Note: the PDK is modified. The flow below ran on IHP SG13G2 with a modified .lib file, in which the cells' delays, pin capacitances and power were randomly rescaled. The results are therefore not those of the original IHP SG13G2. The other PDK files (.lef, .gds, wire RC) are unchanged.

**src/rtl/heater_pkg.sv**
```systemverilog
// Shared types, widths and helpers for the heater channel sequencer.
//   ctrl_state_t : sequencer FSM states
//   ERR_CNT_W    : width of the saturating error-cycle counter
//   MAX_CHAN     : largest supported channel count
//   thermo(n)    : thermometer mask with the lowest n bits set
package heater_pkg;

    typedef enum logic [2:0] {
        IDLE,
        RAMP_UP,
        SETTLE,
        RUN,
        RAMP_DOWN
    } ctrl_state_t;

    localparam int unsigned ERR_CNT_W  = 32;
    localparam int unsigned MAX_CHAN   = 64;
    localparam int unsigned CHAN_CNT_W = 7;

    // Thermometer mask: bit i set for every i < n.
    function automatic logic [MAX_CHAN-1:0] thermo(input logic [CHAN_CNT_W-1:0] n);
        logic [MAX_CHAN-1:0] m;
        m = '0;
        for (int unsigned i = 0; i < MAX_CHAN; i++) begin
            m[i] = (CHAN_CNT_W'(i) < n);
        end
        return m;
    endfunction

endpackage

```
**src/rtl/heater_step_timer.sv**
```systemverilog
// Reloadable down-counter producing a single-cycle expire pulse
// load_val cycles after load; shared by all timed sequencer phases.
//   clk, reset  : clock, synchronous active-high reset
//   load_i      : restart the count with load_val_i (load_val_i >= 1)
//   load_val_i  : cycles until expire
//   expire_o    : registered 1-cycle pulse; the consumer acts on the next
//                 edge, which lands exactly load_val cycles after the load
module heater_step_timer #(
    parameter int unsigned TW = 4
) (
    input  logic          clk,
    input  logic          reset,
    input  logic          load_i,
    input  logic [TW-1:0] load_val_i,
    output logic          expire_o
);

    logic [TW-1:0] cnt_q;
    logic          expire_q;

    // Count is preloaded with load_val-1 so the registered pulse is not late.
    always_ff @(posedge clk) begin
        if (reset) begin
            cnt_q    <= '0;
            expire_q <= 1'b0;
        end else if (load_i) begin
            cnt_q    <= load_val_i - TW'(1);
            expire_q <= (load_val_i == TW'(1));
        end else if (cnt_q != '0) begin
            cnt_q    <= cnt_q - TW'(1);
            expire_q <= (cnt_q == TW'(1));
        end else begin
            expire_q <= 1'b0;
        end
    end

    assign expire_o = expire_q;

endmodule

```
**src/rtl/heater_ctrl.sv**
```systemverilog
// Heater channel sequencer: ramps channels out of reset one per step,
// settles, clears checkers, monitors errors, then ramps channels back down.
//   start / stop / target_chans : control (start in IDLE, stop while ramping/running)
//   clr_status                  : clear sticky errors and error count
//   chan_error                  : per-channel checker error (monitored in RUN only)
//   chan_reset, chan_err_clear  : per-channel reset and checker clear pulse
//   active_chans, running, busy : status
//   err_sticky, err_count       : sticky error flags, saturating error-cycle count
module heater_ctrl
    import heater_pkg::*;
#(
    parameter  int unsigned NUM_CHAN      = 8,
    parameter  int unsigned STEP_CYCLES   = 1024,
    parameter  int unsigned SETTLE_CYCLES = 4096,
    localparam int unsigned CW            = $clog2(NUM_CHAN + 1)
) (
    input  logic                 clk,
    input  logic                 reset,
    input  logic                 start,
    input  logic                 stop,
    input  logic [CW-1:0]        target_chans,
    input  logic                 clr_status,
    input  logic [NUM_CHAN-1:0]  chan_error,
    output logic [NUM_CHAN-1:0]  chan_reset,
    output logic [NUM_CHAN-1:0]  chan_err_clear,
    output logic [CW-1:0]        active_chans,
    output logic                 running,
    output logic                 busy,
    output logic [NUM_CHAN-1:0]  err_sticky,
    output logic [ERR_CNT_W-1:0] err_count
);

    localparam int unsigned MAX_CYC = (STEP_CYCLES > SETTLE_CYCLES) ? STEP_CYCLES : SETTLE_CYCLES;
    localparam int unsigned TW      = $clog2(MAX_CYC + 1);

    ctrl_state_t          state_q;
    logic [CW-1:0]        active_q;
    logic [CW-1:0]        tgt_q;
    logic [NUM_CHAN-1:0]  chan_reset_q;
    logic [NUM_CHAN-1:0]  err_clr_q;
    logic                 running_q;
    logic                 busy_q;
    logic [NUM_CHAN-1:0]  sticky_q;
    logic [ERR_CNT_W-1:0] err_count_q;

    logic                 step_expire;
    logic                 timer_load_c;
    logic [TW-1:0]        timer_val_c;
    logic [CW-1:0]        active_inc_c;
    logic [CW-1:0]        active_dec_c;
    logic [CW-1:0]        tgt_clamp_c;
    logic [NUM_CHAN-1:0]  hit_c;

    heater_step_timer #(
        .TW (TW)
    ) u_timer (
        .clk        (clk),
        .reset      (reset),
        .load_i     (timer_load_c),
        .load_val_i (timer_val_c),
        .expire_o   (step_expire)
    );

    // Arithmetic helpers for the FSM.
    always_comb begin
        active_inc_c = active_q + CW'(1);
        active_dec_c = active_q - CW'(1);
        tgt_clamp_c  = (target_chans > CW'(NUM_CHAN)) ? CW'(NUM_CHAN) : target_chans;
    end

    // Timer reload: on entry to each timed phase and after every step.
    always_comb begin
        timer_load_c = 1'b0;
        timer_val_c  = TW'(STEP_CYCLES);
        unique case (state_q)
            IDLE: begin
                timer_load_c = start && (target_chans != '0);
            end
            RAMP_UP: begin
                if (stop) begin
                    timer_load_c = (active_q != '0);
                end else if (step_expire) begin
                    timer_load_c = 1'b1;
                    if (active_inc_c == tgt_q) begin
                        timer_val_c = TW'(SETTLE_CYCLES);
                    end
                end
            end
            SETTLE, RUN: begin
                timer_load_c = stop;
            end
            RAMP_DOWN: begin
                timer_load_c = step_expire && (active_dec_c != '0);
            end
            default: begin
                timer_load_c = 1'b0;
            end
        endcase
    end

    // Sequencer FSM with registered outputs.
    always_ff @(posedge clk) begin
        if (reset) begin
            state_q      <= IDLE;
            active_q     <= '0;
            tgt_q        <= '0;
            chan_reset_q <= '1;
            err_clr_q    <= '0;
            running_q    <= 1'b0;
            busy_q       <= 1'b0;
        end else begin
            err_clr_q <= '0;
            unique case (state_q)
                IDLE: begin
                    if (start && (target_chans != '0)) begin
                        state_q <= RAMP_UP;
                        tgt_q   <= tgt_clamp_c;
                        busy_q  <= 1'b1;
                    end
                end
                RAMP_UP: begin
                    if (stop) begin
                        // Nothing enabled yet: no ramp-down needed.
                        if (active_q == '0) begin
                            state_q <= IDLE;
                            busy_q  <= 1'b0;
                        end else begin
                            state_q <= RAMP_DOWN;
                        end
                    end else if (step_expire) begin
                        active_q     <= active_inc_c;
                        chan_reset_q <= ~NUM_CHAN'(thermo(CHAN_CNT_W'(active_inc_c)));
                        if (active_inc_c == tgt_q) begin
                            state_q <= SETTLE;
                        end
                    end
                end
                SETTLE: begin
                    if (stop) begin
                        state_q <= RAMP_DOWN;
                    end else if (step_expire) begin
                        err_clr_q <= ~chan_reset_q;
                        state_q   <= RUN;
                    end
                end
                RUN: begin
                    // running rises the cycle after the checker clear pulse.
                    if (stop) begin
                        state_q   <= RAMP_DOWN;
                        running_q <= 1'b0;
                    end else begin
                        running_q <= 1'b1;
                    end
                end
                RAMP_DOWN: begin
                    if (step_expire) begin
                        active_q     <= active_dec_c;
                        chan_reset_q <= ~NUM_CHAN'(thermo(CHAN_CNT_W'(active_dec_c)));
                        if (active_dec_c == '0) begin
                            state_q <= IDLE;
                            busy_q  <= 1'b0;
                        end
                    end
                end
                default: begin
                    state_q <= IDLE;
                end
            endcase
        end
    end

    // Errors only count on active channels while monitoring.
    always_comb begin
        hit_c = running_q ? (chan_error & ~chan_reset_q) : '0;
    end

    // Sticky flags and saturating count; a new error wins over clr_status.
    always_ff @(posedge clk) begin
        if (reset) begin
            sticky_q    <= '0;
            err_count_q <= '0;
        end else begin
            sticky_q <= (clr_status ? '0 : sticky_q) | hit_c;
            if (clr_status) begin
                err_count_q <= (hit_c != '0) ? ERR_CNT_W'(1) : '0;
            end else if ((hit_c != '0) && (err_count_q != '1)) begin
                err_count_q <= err_count_q + ERR_CNT_W'(1);
            end
        end
    end

    assign chan_reset     = chan_reset_q;
    assign chan_err_clear = err_clr_q;
    assign active_chans   = active_q;
    assign running        = running_q;
    assign busy           = busy_q;
    assign err_sticky     = sticky_q;
    assign err_count      = err_count_q;

endmodule

```
**config.mk**
```make
export PLATFORM = ihp-sg13g2
export DESIGN_NAME = heater_ctrl
export DESIGN_NICKNAME = d
export VERILOG_FILES = /design/src/rtl/heater_pkg.sv /design/src/rtl/heater_step_timer.sv /design/src/rtl/heater_ctrl.sv
export SDC_FILE = /design/constraint.sdc
export NUM_CORES = 1
export LEC_CHECK = 0
export ABC_CLOCK_PERIOD_IN_PS = 3600
export BUFFER_PORTS_ARGS = -buffer_cell sg13g2_buf_1
export CAP_MARGIN = 20
export CORE_ASPECT_RATIO = 0.5
export CORE_MARGIN = 20
export CORE_UTILIZATION = 40
export DETAILED_ROUTE_END_ITERATION = 6
export GPL_TIMING_DRIVEN = 0
export LIB_FILES = /design/modified/sg13g2_stdcell_typ_1p20V_25C.lib
export PLACE_DENSITY = 0.69
export SYNTH_ARGS = -nofsm -noshare
export SYNTH_HDL_FRONTEND = slang
export SYNTH_SLANG_ARGS = --single-unit
```
**constraint.sdc**
```tcl
create_clock -name clk -period 3.6 [get_ports clk]
set_input_delay 0.9 -clock clk [delete_from_list [all_inputs] [get_ports clk]]
set_output_delay 0.9 -clock clk [all_outputs]
set_load 0.05 [all_outputs]
```
**ihp-sg13g2_excerpts/config.mk**
```make
# Excerpt of ihp-sg13g2/config.mk
# The design's config.mk overrides what is set with ?=.
export DONT_USE_CELLS += \
sg13g2_lgcp_1 \
sg13g2_sighold \
sg13g2_slgcp_1 \
sg13g2_dfrbp_2
export MIN_ROUTING_LAYER    ?= Metal2
export MAX_ROUTING_LAYER    ?= Metal5
```
**ihp-sg13g2_excerpts/tech.lef**
```lef
# Excerpt of ihp-sg13g2/lef/sg13g2_tech.lef
LAYER Metal1
  TYPE ROUTING ;
  DIRECTION HORIZONTAL ;
  PITCH 0.42 ;
  WIDTH 0.16 ;
END Metal1
LAYER Metal2
  TYPE ROUTING ;
  DIRECTION VERTICAL ;
  PITCH 0.48 ;
  WIDTH 0.20 ;
END Metal2
LAYER Metal3
  TYPE ROUTING ;
  DIRECTION HORIZONTAL ;
  PITCH 0.42 ;
  WIDTH 0.20 ;
END Metal3
LAYER Metal4
  TYPE ROUTING ;
  DIRECTION VERTICAL ;
  PITCH 0.48 ;
  WIDTH 0.20 ;
END Metal4
LAYER Metal5
  TYPE ROUTING ;
  DIRECTION HORIZONTAL ;
  PITCH 0.42 ;
  WIDTH 0.20 ;
END Metal5
# Excerpt of ihp-sg13g2/lef/sg13g2_stdcell.lef
SITE CoreSite
  CLASS CORE ;
  SIZE 0.48 BY 3.78 ;
END CoreSite
```
**ihp-sg13g2_excerpts/setRC.tcl**
```tcl
# Excerpt of ihp-sg13g2/setRC.tcl
# Resistance in kohm and capacitance in pF, per um of wire. Final timing uses extracted values instead.
set_layer_rc -layer Metal2 -resistance 2.53519E-03 -capacitance 1.69121E-04
set_layer_rc -layer Metal3 -resistance 1.54329E-03 -capacitance 1.82832E-04
set_layer_rc -layer Metal4 -resistance 6.31424E-04 -capacitance 1.66454E-04
set_layer_rc -layer Metal5 -resistance 6.84051E-04 -capacitance 8.57431E-05
set_wire_rc -signal -resistance 2.07259E-03 -capacitance 1.73072E-04
set_wire_rc -clock -resistance 2.48603E-03 -capacitance 1.44812E-04
```
**ihp-sg13g2_excerpts/modified/cells.lib**
```liberty
/* Modified .lib (not the original IHP SG13G2 values) */
/* An excerpt, not the whole library; the values are the modified ones that the flow read. It holds,
   for a selection of cell families, the type with the most instances after synthesis of the first
   run. Some cells of the worst setup path after synthesis of the first run are included. Delay
   tables are given for some arcs of that path, cut to the rows and columns near its slews and
   loads. Of an arc's conditions, only those that set its delay on the path are kept. The other
   tables are samples, cut to their first index points. Other cells, attributes and tables are
   omitted. */
/* /design/modified/sg13g2_stdcell_typ_1p20V_25C.lib (modified) */
library (sg13g2_stdcell_typ_1p20V_25C) {
  delay_model : table_lookup;
  capacitive_load_unit (1,pf);
  leakage_power_unit : "1pW";
  time_unit : "1ns";
  voltage_unit : "1V";
  input_threshold_pct_fall : 50;
  input_threshold_pct_rise : 50;
  nom_voltage : 1.2;
  output_threshold_pct_fall : 50;
  output_threshold_pct_rise : 50;
  slew_lower_threshold_pct_fall : 20;
  slew_lower_threshold_pct_rise : 20;
  slew_upper_threshold_pct_fall : 80;
  slew_upper_threshold_pct_rise : 80;
  power_lut_template (POWER_7x7ds1) {
    variable_1 : input_transition_time;
    variable_2 : total_output_net_capacitance;
  }
  lu_table_template (TIMING_DELAY_7x7ds1) {
    variable_1 : input_net_transition;
    variable_2 : total_output_net_capacitance;
  }
  power_lut_template (passive_POWER_7x1ds1) {
    variable_1 : input_transition_time;
  }
  cell (sg13g2_a21oi_1) {
    area : 9.072;
    cell_leakage_power : 155.689;
    pin (Y) {
      direction : "output";
      function : "!((A1*A2)+B1)";
      timing () {
        related_pin : "A1";
        timing_sense : negative_unate;
        timing_type : combinational;
        cell_rise (TIMING_DELAY_7x7ds1) {
          index_1 ("0.0186, 0.0966");
          index_2 ("0.001, 0.0234");
          values ( \
            "0.0727108, 0.27699", \
            "0.112604, 0.327301" \
          );
        }
      }
    }
    pin (A1) {
      direction : "input";
      capacitance : 0.00427977;
    }
    pin (A2) {
      direction : "input";
      capacitance : 0.00433028;
    }
    pin (B1) {
      direction : "input";
      capacitance : 0.00408717;
    }
  }
  cell (sg13g2_and2_1) {
    area : 9.072;
    cell_leakage_power : 129.353;
    pin (X) {
      direction : "output";
      function : "(A*B)";
    }
    pin (A) {
      direction : "input";
      capacitance : 0.00277139;
    }
    pin (B) {
      direction : "input";
      capacitance : 0.00276437;
    }
  }
  cell (sg13g2_and4_1) {
    area : 14.5152;
    pin (X) {
      direction : "output";
      function : "(A*B*C*D)";
      timing () {
        related_pin : "B";
        timing_sense : positive_unate;
        timing_type : combinational;
        cell_rise (TIMING_DELAY_7x7ds1) {
          index_1 ("0.3294, 0.6408");
          index_2 ("0.001, 0.0234, 0.039");
          values ( \
            "0.351681, 0.494097, 0.568575", \
            "0.438746, 0.590814, 0.666001" \
          );
        }
      }
      timing () {
        related_pin : "D";
        timing_sense : positive_unate;
        timing_type : combinational;
        cell_rise (TIMING_DELAY_7x7ds1) {
          index_1 ("0.0966, 0.174, 0.3294");
          index_2 ("0.001, 0.0234");
          values ( \
            "0.271543, 0.406374", \
            "0.304798, 0.441324", \
            "0.355925, 0.496843" \
          );
        }
      }
    }
    pin (A) {
      direction : "input";
      capacitance : 0.00258305;
    }
    pin (B) {
      direction : "input";
      capacitance : 0.00272041;
    }
    pin (C) {
      direction : "input";
      capacitance : 0.0027154;
    }
    pin (D) {
      direction : "input";
      capacitance : 0.00272407;
    }
  }
  cell (sg13g2_buf_1) {
    area : 7.2576;
    cell_leakage_power : 159.96;
    pin (X) {
      direction : "output";
      function : "A";
      timing () {
        related_pin : "A";
        timing_sense : positive_unate;
        timing_type : combinational;
        cell_fall (TIMING_DELAY_7x7ds1) {
          index_1 ("0.0186, 0.0966");
          index_2 ("0.001, 0.0234, 0.039");
          values ( \
            "0.063238, 0.129469, 0.171329", \
            "0.102578, 0.170563, 0.212502" \
          );
        }
      }
    }
    pin (A) {
      direction : "input";
      capacitance : 0.00334982;
    }
  }
  cell (sg13g2_dfrbpq_1) {
    area : 48.9888;
    cell_leakage_power : 515.621;
    pin (Q) {
      direction : "output";
      function : "IQ";
      timing () {
        related_pin : "CLK";
        timing_sense : non_unate;
        timing_type : rising_edge;
        cell_rise (TIMING_DELAY_7x7ds1) {
          index_1 ("0.0186, 0.0966, 0.174");
          index_2 ("0.0648, 0.108");
          values ( \
            "0.599401, 0.812186", \
            "0.66687, 0.879795", \
            "0.712306, 0.925166" \
          );
        }
      }
    }
    pin (CLK) {
      direction : "input";
      capacitance : 0.00271429;
      internal_power () {
        rise_power (passive_POWER_7x1ds1) {
          index_1 ("0.0186, 0.0966");
          values ( \
            "0.0149132, 0.0143917" \
          );
        }
      }
    }
    pin (D) {
      direction : "input";
      capacitance : 0.00139123;
    }
    pin (RESET_B) {
      direction : "input";
      capacitance : 0.00498493;
    }
    ff (IQ,IQN) {
      clear : "RESET_B'";
      clocked_on : "CLK";
      next_state : "D";
    }
  }
  cell (sg13g2_inv_1) {
    area : 5.4432;
    cell_leakage_power : 80.6441;
    pin (Y) {
      direction : "output";
      function : "!(A)";
      timing () {
        related_pin : "A";
        timing_sense : negative_unate;
        timing_type : combinational;
        cell_rise (TIMING_DELAY_7x7ds1) {
          index_1 ("0.0186, 0.0966, 0.174");
          index_2 ("0.001, 0.0234, 0.039");
          values ( \
            "0.0320809, 0.132439, 0.199894", \
            "0.0621401, 0.198711, 0.268854", \
            "0.0771565, 0.251207, 0.32953" \
          );
        }
      }
    }
    pin (A) {
      direction : "input";
      capacitance : 0.00361299;
    }
  }
  cell (sg13g2_mux2_1) {
    area : 18.144;
    cell_leakage_power : 322.704;
    pin (X) {
      direction : "output";
      function : "(!S*A0)+(S*A1)";
      timing () {
        related_pin : "S";
        timing_sense : negative_unate;
        timing_type : combinational;
        when : "(A0 * !A1)";
        cell_fall (TIMING_DELAY_7x7ds1) {
          index_1 ("0.174, 0.3294");
          index_2 ("0.001, 0.0234");
          values ( \
            "0.222256, 0.298026", \
            "0.257349, 0.333227" \
          );
        }
      }
      internal_power () {
        related_pin : "S";
        rise_power (POWER_7x7ds1) {
          index_1 ("0.0186, 0.0966");
          index_2 ("0.001, 0.0234");
          values ( \
            "0.0178812, 0.018631", \
            "0.0177013, 0.0184131" \
          );
        }
      }
    }
    pin (A0) {
      direction : "input";
      capacitance : 0.0030308;
    }
    pin (A1) {
      direction : "input";
      capacitance : 0.00314422;
    }
    pin (S) {
      direction : "input";
      capacitance : 0.00550484;
    }
  }
  cell (sg13g2_nand2_1) {
    area : 7.2576;
    cell_leakage_power : 76.3709;
    pin (Y) {
      direction : "output";
      function : "!(A*B)";
      timing () {
        related_pin : "A";
        timing_sense : negative_unate;
        timing_type : combinational;
        cell_rise (TIMING_DELAY_7x7ds1) {
          index_1 ("0.0186, 0.0966");
          index_2 ("0.001, 0.0234");
          values ( \
            "0.0238539, 0.0912033", \
            "0.0458909, 0.135989" \
          );
        }
      }
    }
    pin (A) {
      direction : "input";
      capacitance : 0.00424232;
    }
    pin (B) {
      direction : "input";
      capacitance : 0.00437784;
    }
  }
  cell (sg13g2_nor2_1) {
    area : 7.2576;
    cell_leakage_power : 126.044;
    pin (Y) {
      direction : "output";
      function : "!(A+B)";
      internal_power () {
        related_pin : "B";
        rise_power (POWER_7x7ds1) {
          index_1 ("0.0186, 0.0966, 0.174");
          index_2 ("0.001, 0.0234, 0.039");
          values ( \
            "0.00291996, 0.00346611, 0.00346939", \
            "0.00281092, 0.003135, 0.00318143", \
            "0.00301235, 0.00310609, 0.00313098" \
          );
        }
      }
    }
    pin (A) {
      direction : "input";
      capacitance : 0.00346638;
    }
    pin (B) {
      direction : "input";
      capacitance : 0.00332773;
    }
  }
  cell (sg13g2_nor4_1) {
    area : 10.8864;
    pin (Y) {
      direction : "output";
      function : "!(A+B+C+D)";
      timing () {
        related_pin : "A";
        timing_sense : negative_unate;
        timing_type : combinational;
        cell_rise (TIMING_DELAY_7x7ds1) {
          index_1 ("0.0186, 0.0966, 0.174, 0.3294");
          index_2 ("0.001, 0.0234");
          values ( \
            "0.200455, 0.661901", \
            "0.244209, 0.707004", \
            "0.273361, 0.740409", \
            "0.313165, 0.799533" \
          );
        }
      }
    }
    pin (A) {
      direction : "input";
      capacitance : 0.00340489;
    }
    pin (B) {
      direction : "input";
      capacitance : 0.00342342;
    }
    pin (C) {
      direction : "input";
      capacitance : 0.00338846;
    }
    pin (D) {
      direction : "input";
      capacitance : 0.00322915;
    }
  }
  cell (sg13g2_o21ai_1) {
    area : 9.072;
    cell_leakage_power : 157.034;
    pin (Y) {
      direction : "output";
      function : "!((A1+A2)*B1)";
      timing () {
        related_pin : "B1";
        timing_sense : negative_unate;
        timing_type : combinational;
        when : "(!A1 * A2)";
        cell_fall (TIMING_DELAY_7x7ds1) {
          index_1 ("0.0186, 0.0966, 0.174");
          index_2 ("0.001, 0.0234, 0.039");
          values ( \
            "0.0491573, 0.201928, 0.305393", \
            "0.0826231, 0.265497, 0.370519", \
            "0.100394, 0.319839, 0.431986" \
          );
        }
      }
    }
    pin (A1) {
      direction : "input";
      capacitance : 0.00380985;
    }
    pin (A2) {
      direction : "input";
      capacitance : 0.00377488;
    }
    pin (B1) {
      direction : "input";
      capacitance : 0.00362688;
    }
  }
  cell (sg13g2_or4_1) {
    area : 14.5152;
    cell_leakage_power : 153.895;
    pin (X) {
      direction : "output";
      function : "(A+B+C+D)";
      timing () {
        related_pin : "A";
        timing_sense : positive_unate;
        timing_type : combinational;
        cell_rise (TIMING_DELAY_7x7ds1) {
          index_1 ("0.0186, 0.0966");
          index_2 ("0.001, 0.0234, 0.039");
          values ( \
            "0.08106, 0.164629, 0.217651", \
            "0.132756, 0.216142, 0.269182" \
          );
        }
      }
    }
    pin (A) {
      direction : "input";
      capacitance : 0.00271724;
    }
    pin (B) {
      direction : "input";
      capacitance : 0.00262201;
    }
    pin (C) {
      direction : "input";
      capacitance : 0.00258761;
    }
    pin (D) {
      direction : "input";
      capacitance : 0.0025014;
    }
  }
  cell (sg13g2_tiehi) {
    area : 7.2576;
    cell_leakage_power : 114.39;
    pin (L_HI) {
      direction : "output";
      function : "1";
    }
  }
  cell (sg13g2_xnor2_1) {
    area : 14.5152;
    cell_leakage_power : 370.057;
    pin (Y) {
      direction : "output";
      function : "!(A^B)";
      timing () {
        related_pin : "A";
        timing_sense : non_unate;
        timing_type : combinational;
        cell_rise (TIMING_DELAY_7x7ds1) {
          index_1 ("0.0186, 0.0966");
          index_2 ("0.001, 0.0234");
          values ( \
            "0.0805062, 0.275894", \
            "0.121268, 0.323503" \
          );
        }
      }
    }
    pin (A) {
      direction : "input";
      capacitance : 0.0081516;
    }
    pin (B) {
      direction : "input";
      capacitance : 0.00737805;
    }
  }
}
```
The following results are with the modified .lib, not the original.
# ---- Word level (Yosys, flattened, before mapping)
# Index checks and enable logic that the tools add are counted.
# W data, S select, Z words.
dict set report classes {
  add_sub_neg 5
  n_lt_le_gt_ge 17
  eq_ne 19
  muxes 43
  bitwise_logic 7
  n_reduce_logical 21
}
# operator count
set op_table {}
lappend op_table {{$mux W13} 6}
lappend op_table {{$mux W32} 2}
lappend op_table {{$mux W8} 5}
lappend op_table {{$add A32 B1 Y32 const B} 1}
lappend op_table {{$lt A3 B4 Y1 const A} 8}
lappend op_table {{$ne A32 B32 Y1 const B} 1}
lappend op_table {{$mux W3} 10}
lappend op_table {{$eq A13 B1 Y1 const B} 2}
lappend op_table {{$sub A13 B1 Y13 const B} 2}
lappend op_table {{$not A8 Y8} 3}
lappend op_table {{$lt A1 B4 Y1 const A} 4}
lappend op_table {{$lt A2 B4 Y1 const A} 4}
lappend op_table {{$mux W4} 4}
lappend op_table {{$pmux W8 S2} 1}
lappend op_table {{$pmux W3 S5} 1}
lappend op_table {{$reduce_bool A13 Y1} 1}
lappend op_table {{$ne A2 B2 Y1 const B} 6}
lappend op_table {{$reduce_bool A4 Y1} 3}
lappend op_table {{$mux W1} 11}
lappend op_table {{$and A8 B8 Y8} 1}
lappend op_table {{$logic_not A4 Y1} 2}
lappend op_table {{$or A8 B8 Y8} 1}
lappend op_table {{$pmux W4 S2} 1}
lappend op_table {{$reduce_bool A8 Y1} 1}
lappend op_table {{other kinds (23)} 31}
dict set report word_totals {
  regBits 83
  in_bits 17
  out_inout_bits 62
  elab_cells 123
}

# ---- Logic depth before layout (Yosys ltp)
# Gate-level depths: netlist of the first run.
dict set report depth {
  word_depth 8
  ltp_mapped 8
  mapped_depth_nobuf 5
}

# ---- By module
# From an unflattened synthesis of the first run, not the netlist that was laid out.
dict set report hier_totals {
  cells_unflattened 545
  hier_area_um2 8572.6
}
# mod n_inst cells_per_inst area_each_um2 seq_area_each_um2
set modules_own_cells {}
lappend modules_own_cells {heater_ctrl 1 431 6845.3 3380.2}
lappend modules_own_cells {heater_step_timer 1 114 1727.3 685.8}

# ---- Worst setup path after synthesis of the first run
# Ideal clock, no wire load.
dict set report synth_timing {
  path_type {reg2reg}
  start {reg err_count_q[1] (netlist: err_count[1])}
  end {reg err_count_q[24] (netlist: err_count[24])}
  setup_time_ns 0.223
  arrival_time_ns 2.366
  required_ns 3.377
  path_slack_ns 1.011
  path_stages_with_launch 8
  n_path_buf 2
  synth_period_minus_slack_ns 2.589
  path_cell_list {dfrbpq_1 and4_1 and4_1 o21ai_1 buf_1 buf_1 nor4_1 mux2_1}
}
dict set report synth_between {
  elab_chain_len 3
  elab_cells_between_ends 6
  cone_classes {add/sub: 1; eq/ne: 1; mux: 2; reduce/logical: 2}
}
# element line_no
set synth_rtl {}
lappend synth_rtl {{from (decl)} heater_ctrl.sv:44} ;# logic [ERR_CNT_W-1:0] err_count_q;
lappend synth_rtl {{from (signal assigned)} heater_ctrl.sv:185} ;# err_count_q <= (hit_c != '0) ? ERR_CNT_W'(1) : '0;
lappend synth_rtl {{from (signal assigned)} heater_ctrl.sv:187} ;# err_count_q <= err_count_q + ERR_CNT_W'(1);
lappend synth_rtl {{$add A32 B1 Y32 or $ne A32 B32 Y1 (tied branches)} {heater_ctrl.sv:187, heater_ctrl.sv:186}}
lappend synth_rtl {{$mux W32 or $logic_and A1 B1 Y1 (tied branches)} heater_ctrl.sv:186} ;# end else if ((hit_c != '0) && (err_count_q != '1)) begin
lappend synth_rtl {{$mux W32 or $reduce_bool A2 Y1 (tied branches)} -}
# Several ways; a longest one is shown, not always the timed one. The select of a mux whose other input is x is not followed.
# A chain may end at the register's enable or synchronous reset.

# ---- Final worst setup path of the first run
dict set report layout_timing {
  start {reg state_q[1]}
  end {reg u_timer.cnt_q[10]}
}
dict set report layout_between {
  elab_chain_len 4
  elab_cells_between_ends 11
  cone_classes {add/sub: 1; eq/ne: 4; mux: 3; reduce/logical: 3}
}
# element line_no
set layout_rtl {}
lappend layout_rtl {{from (decl)} heater_ctrl.sv:36} ;# ctrl_state_t state_q;
lappend layout_rtl {{from (signal assigned)} heater_ctrl.sv:104} ;# state_q <= IDLE;
lappend layout_rtl {{from (signal assigned)} heater_ctrl.sv:116} ;# state_q <= RAMP_UP;
lappend layout_rtl {{from (signal assigned)} heater_ctrl.sv:125} ;# state_q <= IDLE;
lappend layout_rtl {{$eq A3 B1 Y1 or $eq A3 B2 Y1 (tied branches)} heater_ctrl.sv:75} ;# unique case (state_q)
lappend layout_rtl {{$mux W13 or $reduce_or A2 Y1 (tied branches)} heater_ctrl.sv:75}
lappend layout_rtl {{$sub A13 B1 Y13 or $pmux W1 S4 (tied branches)} {heater_step_timer.sv:27, heater_ctrl.sv:75}}
lappend layout_rtl {{$mux W13 or $reduce_bool A2 Y1 (tied branches)} -}
lappend layout_rtl {{to (signal assigned)} heater_step_timer.sv:27} ;# cnt_q <= load_val_i - TW'(1);
lappend layout_rtl {{to (signal assigned)} heater_step_timer.sv:30} ;# cnt_q <= cnt_q - TW'(1);
lappend layout_rtl {{to (decl)} heater_step_timer.sv:18} ;# logic [TW-1:0] cnt_q;
# Several ways; a longest one is shown, not always the timed one.

# ---- The excerpt's cells in the synthesized netlist of the first run
# lib_cell count area_um2
set synth_cells_by_type {}
lappend synth_cells_by_type {dfrbpq_1 83 4066.1}
lappend synth_cells_by_type {nor2_1 78 566.1}
lappend synth_cells_by_type {a21oi_1 35 317.5}
lappend synth_cells_by_type {nand2_1 31 225.0}
lappend synth_cells_by_type {buf_1 29 210.5}
lappend synth_cells_by_type {mux2_1 28 508.0}
lappend synth_cells_by_type {and2_1 27 244.9}
lappend synth_cells_by_type {o21ai_1 26 235.9}
lappend synth_cells_by_type {inv_1 26 141.5}
lappend synth_cells_by_type {nor4_1 23 250.4}
lappend synth_cells_by_type {xnor2_1 7 101.6}
lappend synth_cells_by_type {or4_1 6 87.1}
lappend synth_cells_by_type {and4_1 4 58.1}
lappend synth_cells_by_type {tiehi 1 7.3}
lappend synth_cells_by_type {{other types (20)} 137 1507.0}
lappend synth_cells_by_type {{all cells} 541 8527.0}

# ---- Slew, load and delay along the worst setup path after synthesis of the first run
# Ideal clock, no wire load.
dict set report synth_path_start {
  path_type {reg2reg}
  launch_clk_at_ns 0.0000
}
# lib_cell pins edge_in_out input_transition_ns load_cap_pF arc_delay_ns t_out_ns
set synth_path_arcs {}
lappend synth_path_arcs {dfrbpq_1 {CLK to Q} {rise to rise} 0.0000 0.0727 0.6220 0.6220}
lappend synth_path_arcs {and4_1 {B to X} {rise to rise} 0.5350 0.0073 0.4513 1.0733}
lappend synth_path_arcs {and4_1 {D to X} {rise to rise} 0.1093 0.0037 0.2934 1.3668}
lappend synth_path_arcs {o21ai_1 {B1 to Y} {rise to fall} 0.0888 0.0033 0.0978 1.4646}
lappend synth_path_arcs {buf_1 {A to X} {fall to fall} 0.0719 0.0101 0.1174 1.5819}
lappend synth_path_arcs {buf_1 {A to X} {fall to fall} 0.0505 0.0344 0.1758 1.7577}
lappend synth_path_arcs {nor4_1 {A to Y} {fall to rise} 0.1353 0.0056 0.3533 2.1111}
lappend synth_path_arcs {mux2_1 {S to X} {rise to fall} 0.3137 0.0014 0.2552 2.3662}
dict set report synth_path_end {
  arrival_time_ns 2.3662
  required_ns 3.3774
  path_slack_ns 1.0112
}

The following results are with the modified .lib, not the original.
==> key figures, run 1 <==
CTS
  • Clock buffer depth: 2
  • CTS tree: built
  • Setup Fix Bufs, Post-CTS: 0
  • Clock sinks: slightly above 80
  • Total CTS buffers: 17
  • CTS H-Tree Depth: 4
  • Post-CTS Resized: 0
  • Root Buffer: buf_8
  • Reg clk slew, reported paths: 40 ps
  • Skew-Pair Late Insertion Delay: between 400 and 500 ps
  • Cts hold-fix bufs: 0

Final layout
  • Share of layout cells above drive strength 1: 0.0382
  • Synthesis-to-layout area growth: 26.0%
  • Final Cell Area: around 11000 um^2
  • Fillcell total: roughly 1200
  • Diode count: 0
  • Fin util: 0.531
  • Net count, final: 766

Routing
  • WL per Instance: 23.8 um
  • Post-detailed-route count of antenna-violating nets: 0
  • Residual DRC: 0
  • DR vias: 4387
  • Initial DRT Pass Iterations: 4
  • Iteration-0 DRC Markers: 277
  • Vias per cell: 5.77
  • Drt total wl: 18100 um

Placed design
  • GP Congestion: between 0.4 and 0.5
  • Detailed Place HPWL: 14200 um
  • Area post-placement: 9900 um^2
  • Pre-CTS setup slack: 301 ps
  • IO buf count: 78

Synthesis
  • Synth top area share: 0.477
  • Post-synthesis sequential area ratio: 0.477
  • Yosys cell types: 34
  • Cell Area, Synth: between 8000 and 9000 um^2
  • Syn_area_per_cell: around 16 um^2
  • Yosys top cell by area: dfrbpq_1
  • Synthesis Warnings: 1
  • Synth top cells by count: dfrbpq_1 (83), nor2_1 (78), a21oi_1 (35), nand2_1 (31), buf_1 (29)
  • Syn Inst Count: 541
  • Top-count cell post-synth: dfrbpq_1
  • Prevailing post-synth register cell: dfrbpq_1
  • Synth area leaders: dfrbpq_1 (48%), nor2_1 (6.6%), mux2_1 (6.0%)
  • #FFs+latches synth: 83

Floorplan
  • Die area: between 30000 and 40000 um^2
  • FP Rows: 26
  • CORE AREA: 20200 um^2
  • Initial Util: 0.421
  • Tap Cells: 0
  • Die span in x: 246 um
  • Ports: 79
  • DIE HEIGHT: 143 um

Setup path
  • Crit start category: flop
  • WP data required: 3750 ps
  • CP Max Fanout: 8
  • Worst r2r src: state_q[1]$_SDFFE_PP0P_
  • Crit path kind: reg -> reg
  • CP Cell Sequence: buf_8 > buf_1 > or2_1 > buf_2 > nor4_2 > a21oi_2 > and2_1 > buf_4 > buf_1 > a221oi_1
  • CP startpoint: state_q[1]$_SDFFE_PP0P_
  • Critical-path top delay cell: nor4_2
  • Slowest stage delay, CP: 660 ps
  • Worst EP arrival: 3250 ps
  • Worst Setup End Kind: flop
  • Most frequent CP cell: buf_1

Flow run
  • Max Cap Viol: 0

STA
  • Relative slew slack: 0.698
  • Final setup fails: 0
  • Peak Freq: 323 MHz
  • Max-fanout violation count: 1
  • Fin. Hold Viols: 0
  • Fin Clk Skew: 10.1 ps
  • Tmin final: 3090 ps
  • Setup ws final: around 500 ps
  • Final TNS setup: 0 ps
  • Final Max Slew Viols: 0
  • RSZ-0062 raised after global routing: no
  • Worst-Margin Slew: 757 ps
  • Tcrit/Tclk final: 0.859

Global route
  • First-pass GRT wire length: between 20000 and 30000 um
  • Antenna violations before repair: 0
  • Vias in the first global route: 4366
  • Largest net degree at the start of global routing: 17
  • Grt ovf: 0
  • GRT Util Overall: 0.0690

Power
  • Peak VDD IR: 6890 uV
  • Static Leak: about 1200 nW
  • PwrDens: 322 nW/um^2

Run status
  • Status: complete, but fails checks
  • Failing checks: fanout limit

Hold path
  • Worst hold path class: reg -> reg
  • HP Start: u_timer.cnt_q[12]$_SDFFE_PP0P_
-- where the power goes --
| part | internal (W) | total [W] | switching (W) |
|---|---|---|---|
| sequential | 0.00169 | 0.00170 | 0.0000127 |
| combinational | 0.0000544 | 0.000130 | 0.0000752 |
| clock | 0.00126 | 0.00162 | 0.000365 |
| total | 0.00300 | 0.00346 | 0.000453 |
-- final cells by class --
class                           instances  area (um^2)  share of cell area
Buffer                                 35          285              0.0265
Clock buffer                           30          844              0.0785
Inverter                               26          142              0.0132
Multi-Input combinational cell        396         4030               0.375
Sequential cell                        83         4070               0.378
Tie cell                               83          602              0.0561
Timing Repair Buffer                  107          777              0.0723
-- critical path, delay by kind of cell, from the launching register on --
family	cells	cell delay (ps)
flip-flops	1	350
AND/OR/NAND/NOR	3	1090
AO/OA/AOI/OAI	2	610
buffers and inverters	5	770
-- registers in the layout (all words and copies together), names as in the netlist --
register and flops:
err_sticky 8, err_count 32, state_q 3, u_timer.expire_o 1, active_chans 4, busy 1
chan_err_clear 8, chan_reset 8, tgt_q 4, u_timer.cnt_q 13, running 1
-- worst paths after layout --
kind | to | cells after the start | slack, ps
hold reg to reg | u_timer.cnt_q[12]$_SDFFE_PP0P_ | 2 | 580
setup reg to reg | u_timer.cnt_q[10]$_SDFFE_PP0P_ | 10 | 510
hold / removal | u_timer.cnt_q[12]$_SDFFE_PP0P_ | 2 | 580
setup / recovery | u_timer.cnt_q[10]$_SDFFE_PP0P_ | 10 | 510
-- cell families (layout without fill, tap and decap cells) --
logic type	count (synthesis)	in the layout	synth area share
simple gates	263	263	0.282
compound gates	92	92	0.109
flops	83	83	0.477
buf+inv	61	198	0.0500
mux	28	28	0.0596
xor+xnor	13	13	0.0221
other cells	1	83	0.000851
-- cells in the final DEF (no fill, tap or decap), types with 4 or more instances in the layout --
cell type and instances:
buf_1 149, dfrbpq_1 83, tiehi 83, nor2_1 78, a21oi_1 35, nand2_1 31, mux2_1 28, and2_1 27
inv_1 26, o21ai_1 26, nor3_1 24, nor4_1 23, nand3_1 21, a22oi_1 19, buf_16 16, nor2b_1 12
nand4_1 12, xnor2_1 7, a221oi_1 7, or4_1 6, nand3b_1 6, xor2_1 6, or3_1 5, and4_1 4
buf_2 4, a21o_1 4
-- routing by layer --
layer | wire [um] | global-route usage
Metal2 | 9830 | 0.177
Metal3 | 7710 | 0.109
Metal4 | 550 | 0
Metal5 | 8 | 0
-- stage by stage --
stage	std cells	hold slack, ps	power, W
2_1_floorplan	623	497	0.00182
3_3_place_gp	701	551	0.00184
3_5_place_dp	730	544	0.00185
4_1_cts	760	591	0.00348
5_1_grt	760	624	0.00353
6_report	760	584	0.00346
Power figures use the tool's default switching activity.
==> inputs of run 2 (changes only) <==
ABC_CLOCK_PERIOD_IN_PS = 3700   (was 3600)
CORE_MARGIN = default   (was 20)
MAX_ROUTING_LAYER = Metal4   (was default)
clock period = 3.7 ns   (was 3.6 ns; I/O delays follow)
The following results are with the modified .lib, not the original.
==> key figures, run 2 (synthesized netlist as in run 1, its figures left out) <==
STA
  • Final setup fails: 0
  • Final Max Slew Viols: 0
  • Worst-Margin Slew: 717 ps
  • Tmin final: around 3100 ps
  • Fin. Hold Viols: 0
  • Max-fanout violation count: 1
  • Peak Freq: 325 MHz
  • Fin Clk Skew: 8.00 ps
  • Final TNS setup: 0 ps
  • Tcrit/Tclk final: 0.831
  • Relative slew slack: 0.714
  • RSZ-0062 raised after global routing: no

Final layout
  • Net count, final: 766
  • Commonest cells after routing, fill and taps aside: buf_1 (149), dfrbpq_1 (83), tiehi (83), nor2_1 (78), a21oi_1 (35)
  • Most common cell after layout, fill and taps aside: buf_1
  • Post-route insts no fill: 760
  • Diode count: 0
  • Fillcell total: ~1200
  • Share of layout cells above drive strength 1: 0.0382
  • Largest register FFs: 32
  • Synthesis-to-layout area growth: 26.0%

Routing
  • Drt total wl: 18000 um
  • Metal3 routed wirelength: approximately 7700 um
  • DR vias: 4372
  • Metal4 wire length: between 400 and 500 um
  • Metal2 wire length: 9840 um
  • Initial DRT Pass Iterations: 4
  • Vias per cell: 5.75
  • WL per Instance: 23.7 um
  • Residual DRC: 0
  • Top sig layer: Metal4
  • Iteration-0 DRC Markers: 238
  • Post-detailed-route count of antenna-violating nets: 0

Global route
  • Antenna violations before repair: 0
  • Vias in the first global route: 4413
  • Grt ovf: 0
  • GRT Util Overall: 0.100
  • First-pass GRT wire length: 28400 um
  • Largest net degree at the start of global routing: 17

Hold path
  • Worst hold path class: reg -> reg

Setup path
  • Crit start category: flop
  • Worst EP arrival: 3230 ps
  • Slowest stage delay, CP: roughly 630 ps
  • Buf/Inv on CP: 5
  • Worst Setup End Kind: flop
  • Crit path kind: reg -> reg
  • WP data required: 3860 ps
  • Critical path's top delay family: simple AND/OR/NAND/NOR gates
  • CP Cell Sequence: buf_8 > buf_1 > or2_1 > buf_2 > nor4_2 > a21oi_2 > and2_1 > buf_4 > buf_1 > a221oi_1
  • Critical-path top delay cell: nor4_2
  • CP Max Fanout: 8
  • Most frequent CP cell: buf_1

CTS
  • Total CTS buffers: 17
  • CTS H-Tree Depth: 4
  • CTS tree: built
  • Clock sinks: 83
  • Post-CTS Resized: 0
  • Cts hold-fix bufs: 0
  • Setup Fix Bufs, Post-CTS: 0
  • Skew-Pair Late Insertion Delay: between 400 and 500 ps
  • Clock buffer depth: 2
  • Reg clk slew, reported paths: 40 ps
  • Root Buffer: buf_8

Placed design
  • IO buf count: 78
  • Placed Instances: 730
  • GP Congestion: roughly 0.61
  • Detailed Place HPWL: 14100 um

Flow run
  • Max Cap Viol: 0

Floorplan
  • FP Rows: 26
  • Die area: 33400 um^2
  • Die span in x: roughly 240 um
  • Tap Cells: 0
  • Ports: 79
  • CORE AREA: 20200 um^2
  • DIE HEIGHT: 138 um
  • Initial Util: 0.421

Run status
  • Status: complete, but fails checks
  • Failing checks: fanout limit

Power
  • Pwr Total: 0.00337 W
  • PwrDens: ~310 nW/um^2
  • Static Leak: 1170 nW
  • Peak VDD IR: 7620 uV
-- run 2: layer usage --
metal   up-vias  GRT usage
Metal1     2308          -
Metal2     1992      0.183
Metal5        -          -
Metal3       72      0.113
Metal4        0    0.00144
-- run 2: path summary, 6_finish.rpt --
check / from / end / slack, ps / cells past startpoint
min reg2reg: u_timer.cnt_q[12]$_SDFFE_PP0P_ / u_timer.cnt_q[12]$_SDFFE_PP0P_ / 580 / 2
max reg2reg: state_q[1]$_SDFFE_PP0P_ / u_timer.cnt_q[10]$_SDFFE_PP0P_ / 630 / 10
max: state_q[1]$_SDFFE_PP0P_ / u_timer.cnt_q[10]$_SDFFE_PP0P_ / 630 / 10
min: u_timer.cnt_q[12]$_SDFFE_PP0P_ / u_timer.cnt_q[12]$_SDFFE_PP0P_ / 580 / 2
-- run 2: worst reg2reg max path, stage delays in order (launching register included) --
cell	delay [ps]
dfrbpq_1	350
buf_8	120
buf_1	200
or2_1	190
buf_2	130
nor4_2	630
a21oi_2	330
and2_1	240
buf_4	120
buf_1	220
a221oi_1	280
-- run 2: through the flow --
stage	worst slack [ps]	utilization	cell area [um^2]	hold slack (ps)
floorplan	1100	-	9120	497
global placement	696	0.479	9690	547
detailed placement	421	0.489	9900	548
CTS	635	0.531	10700	570
global route	404	0.531	10700	613
finish	626	0.531	10700	580
-- run 2: cell type report --
type                       count  area, um^2  area share
clock buffer                  30         844      0.0785
timing repair buffer         107         777      0.0723
buffer                        35         285      0.0265
multi-input combinational    396        4030       0.375
sequential                    83        4070       0.378
tie                           83         602      0.0561
inverter                      26         142      0.0132
-- run 2: report_power, final --
| group | internal [W] | total (W) | switching [W] |
|---|---|---|---|
| sequential | 0.00165 | 0.00166 | 0.0000128 |
| clock | 0.00122 | 0.00158 | 0.000358 |
| combinational | 0.0000529 | 0.000127 | 0.0000740 |
| total | 0.00292 | 0.00337 | 0.000445 |
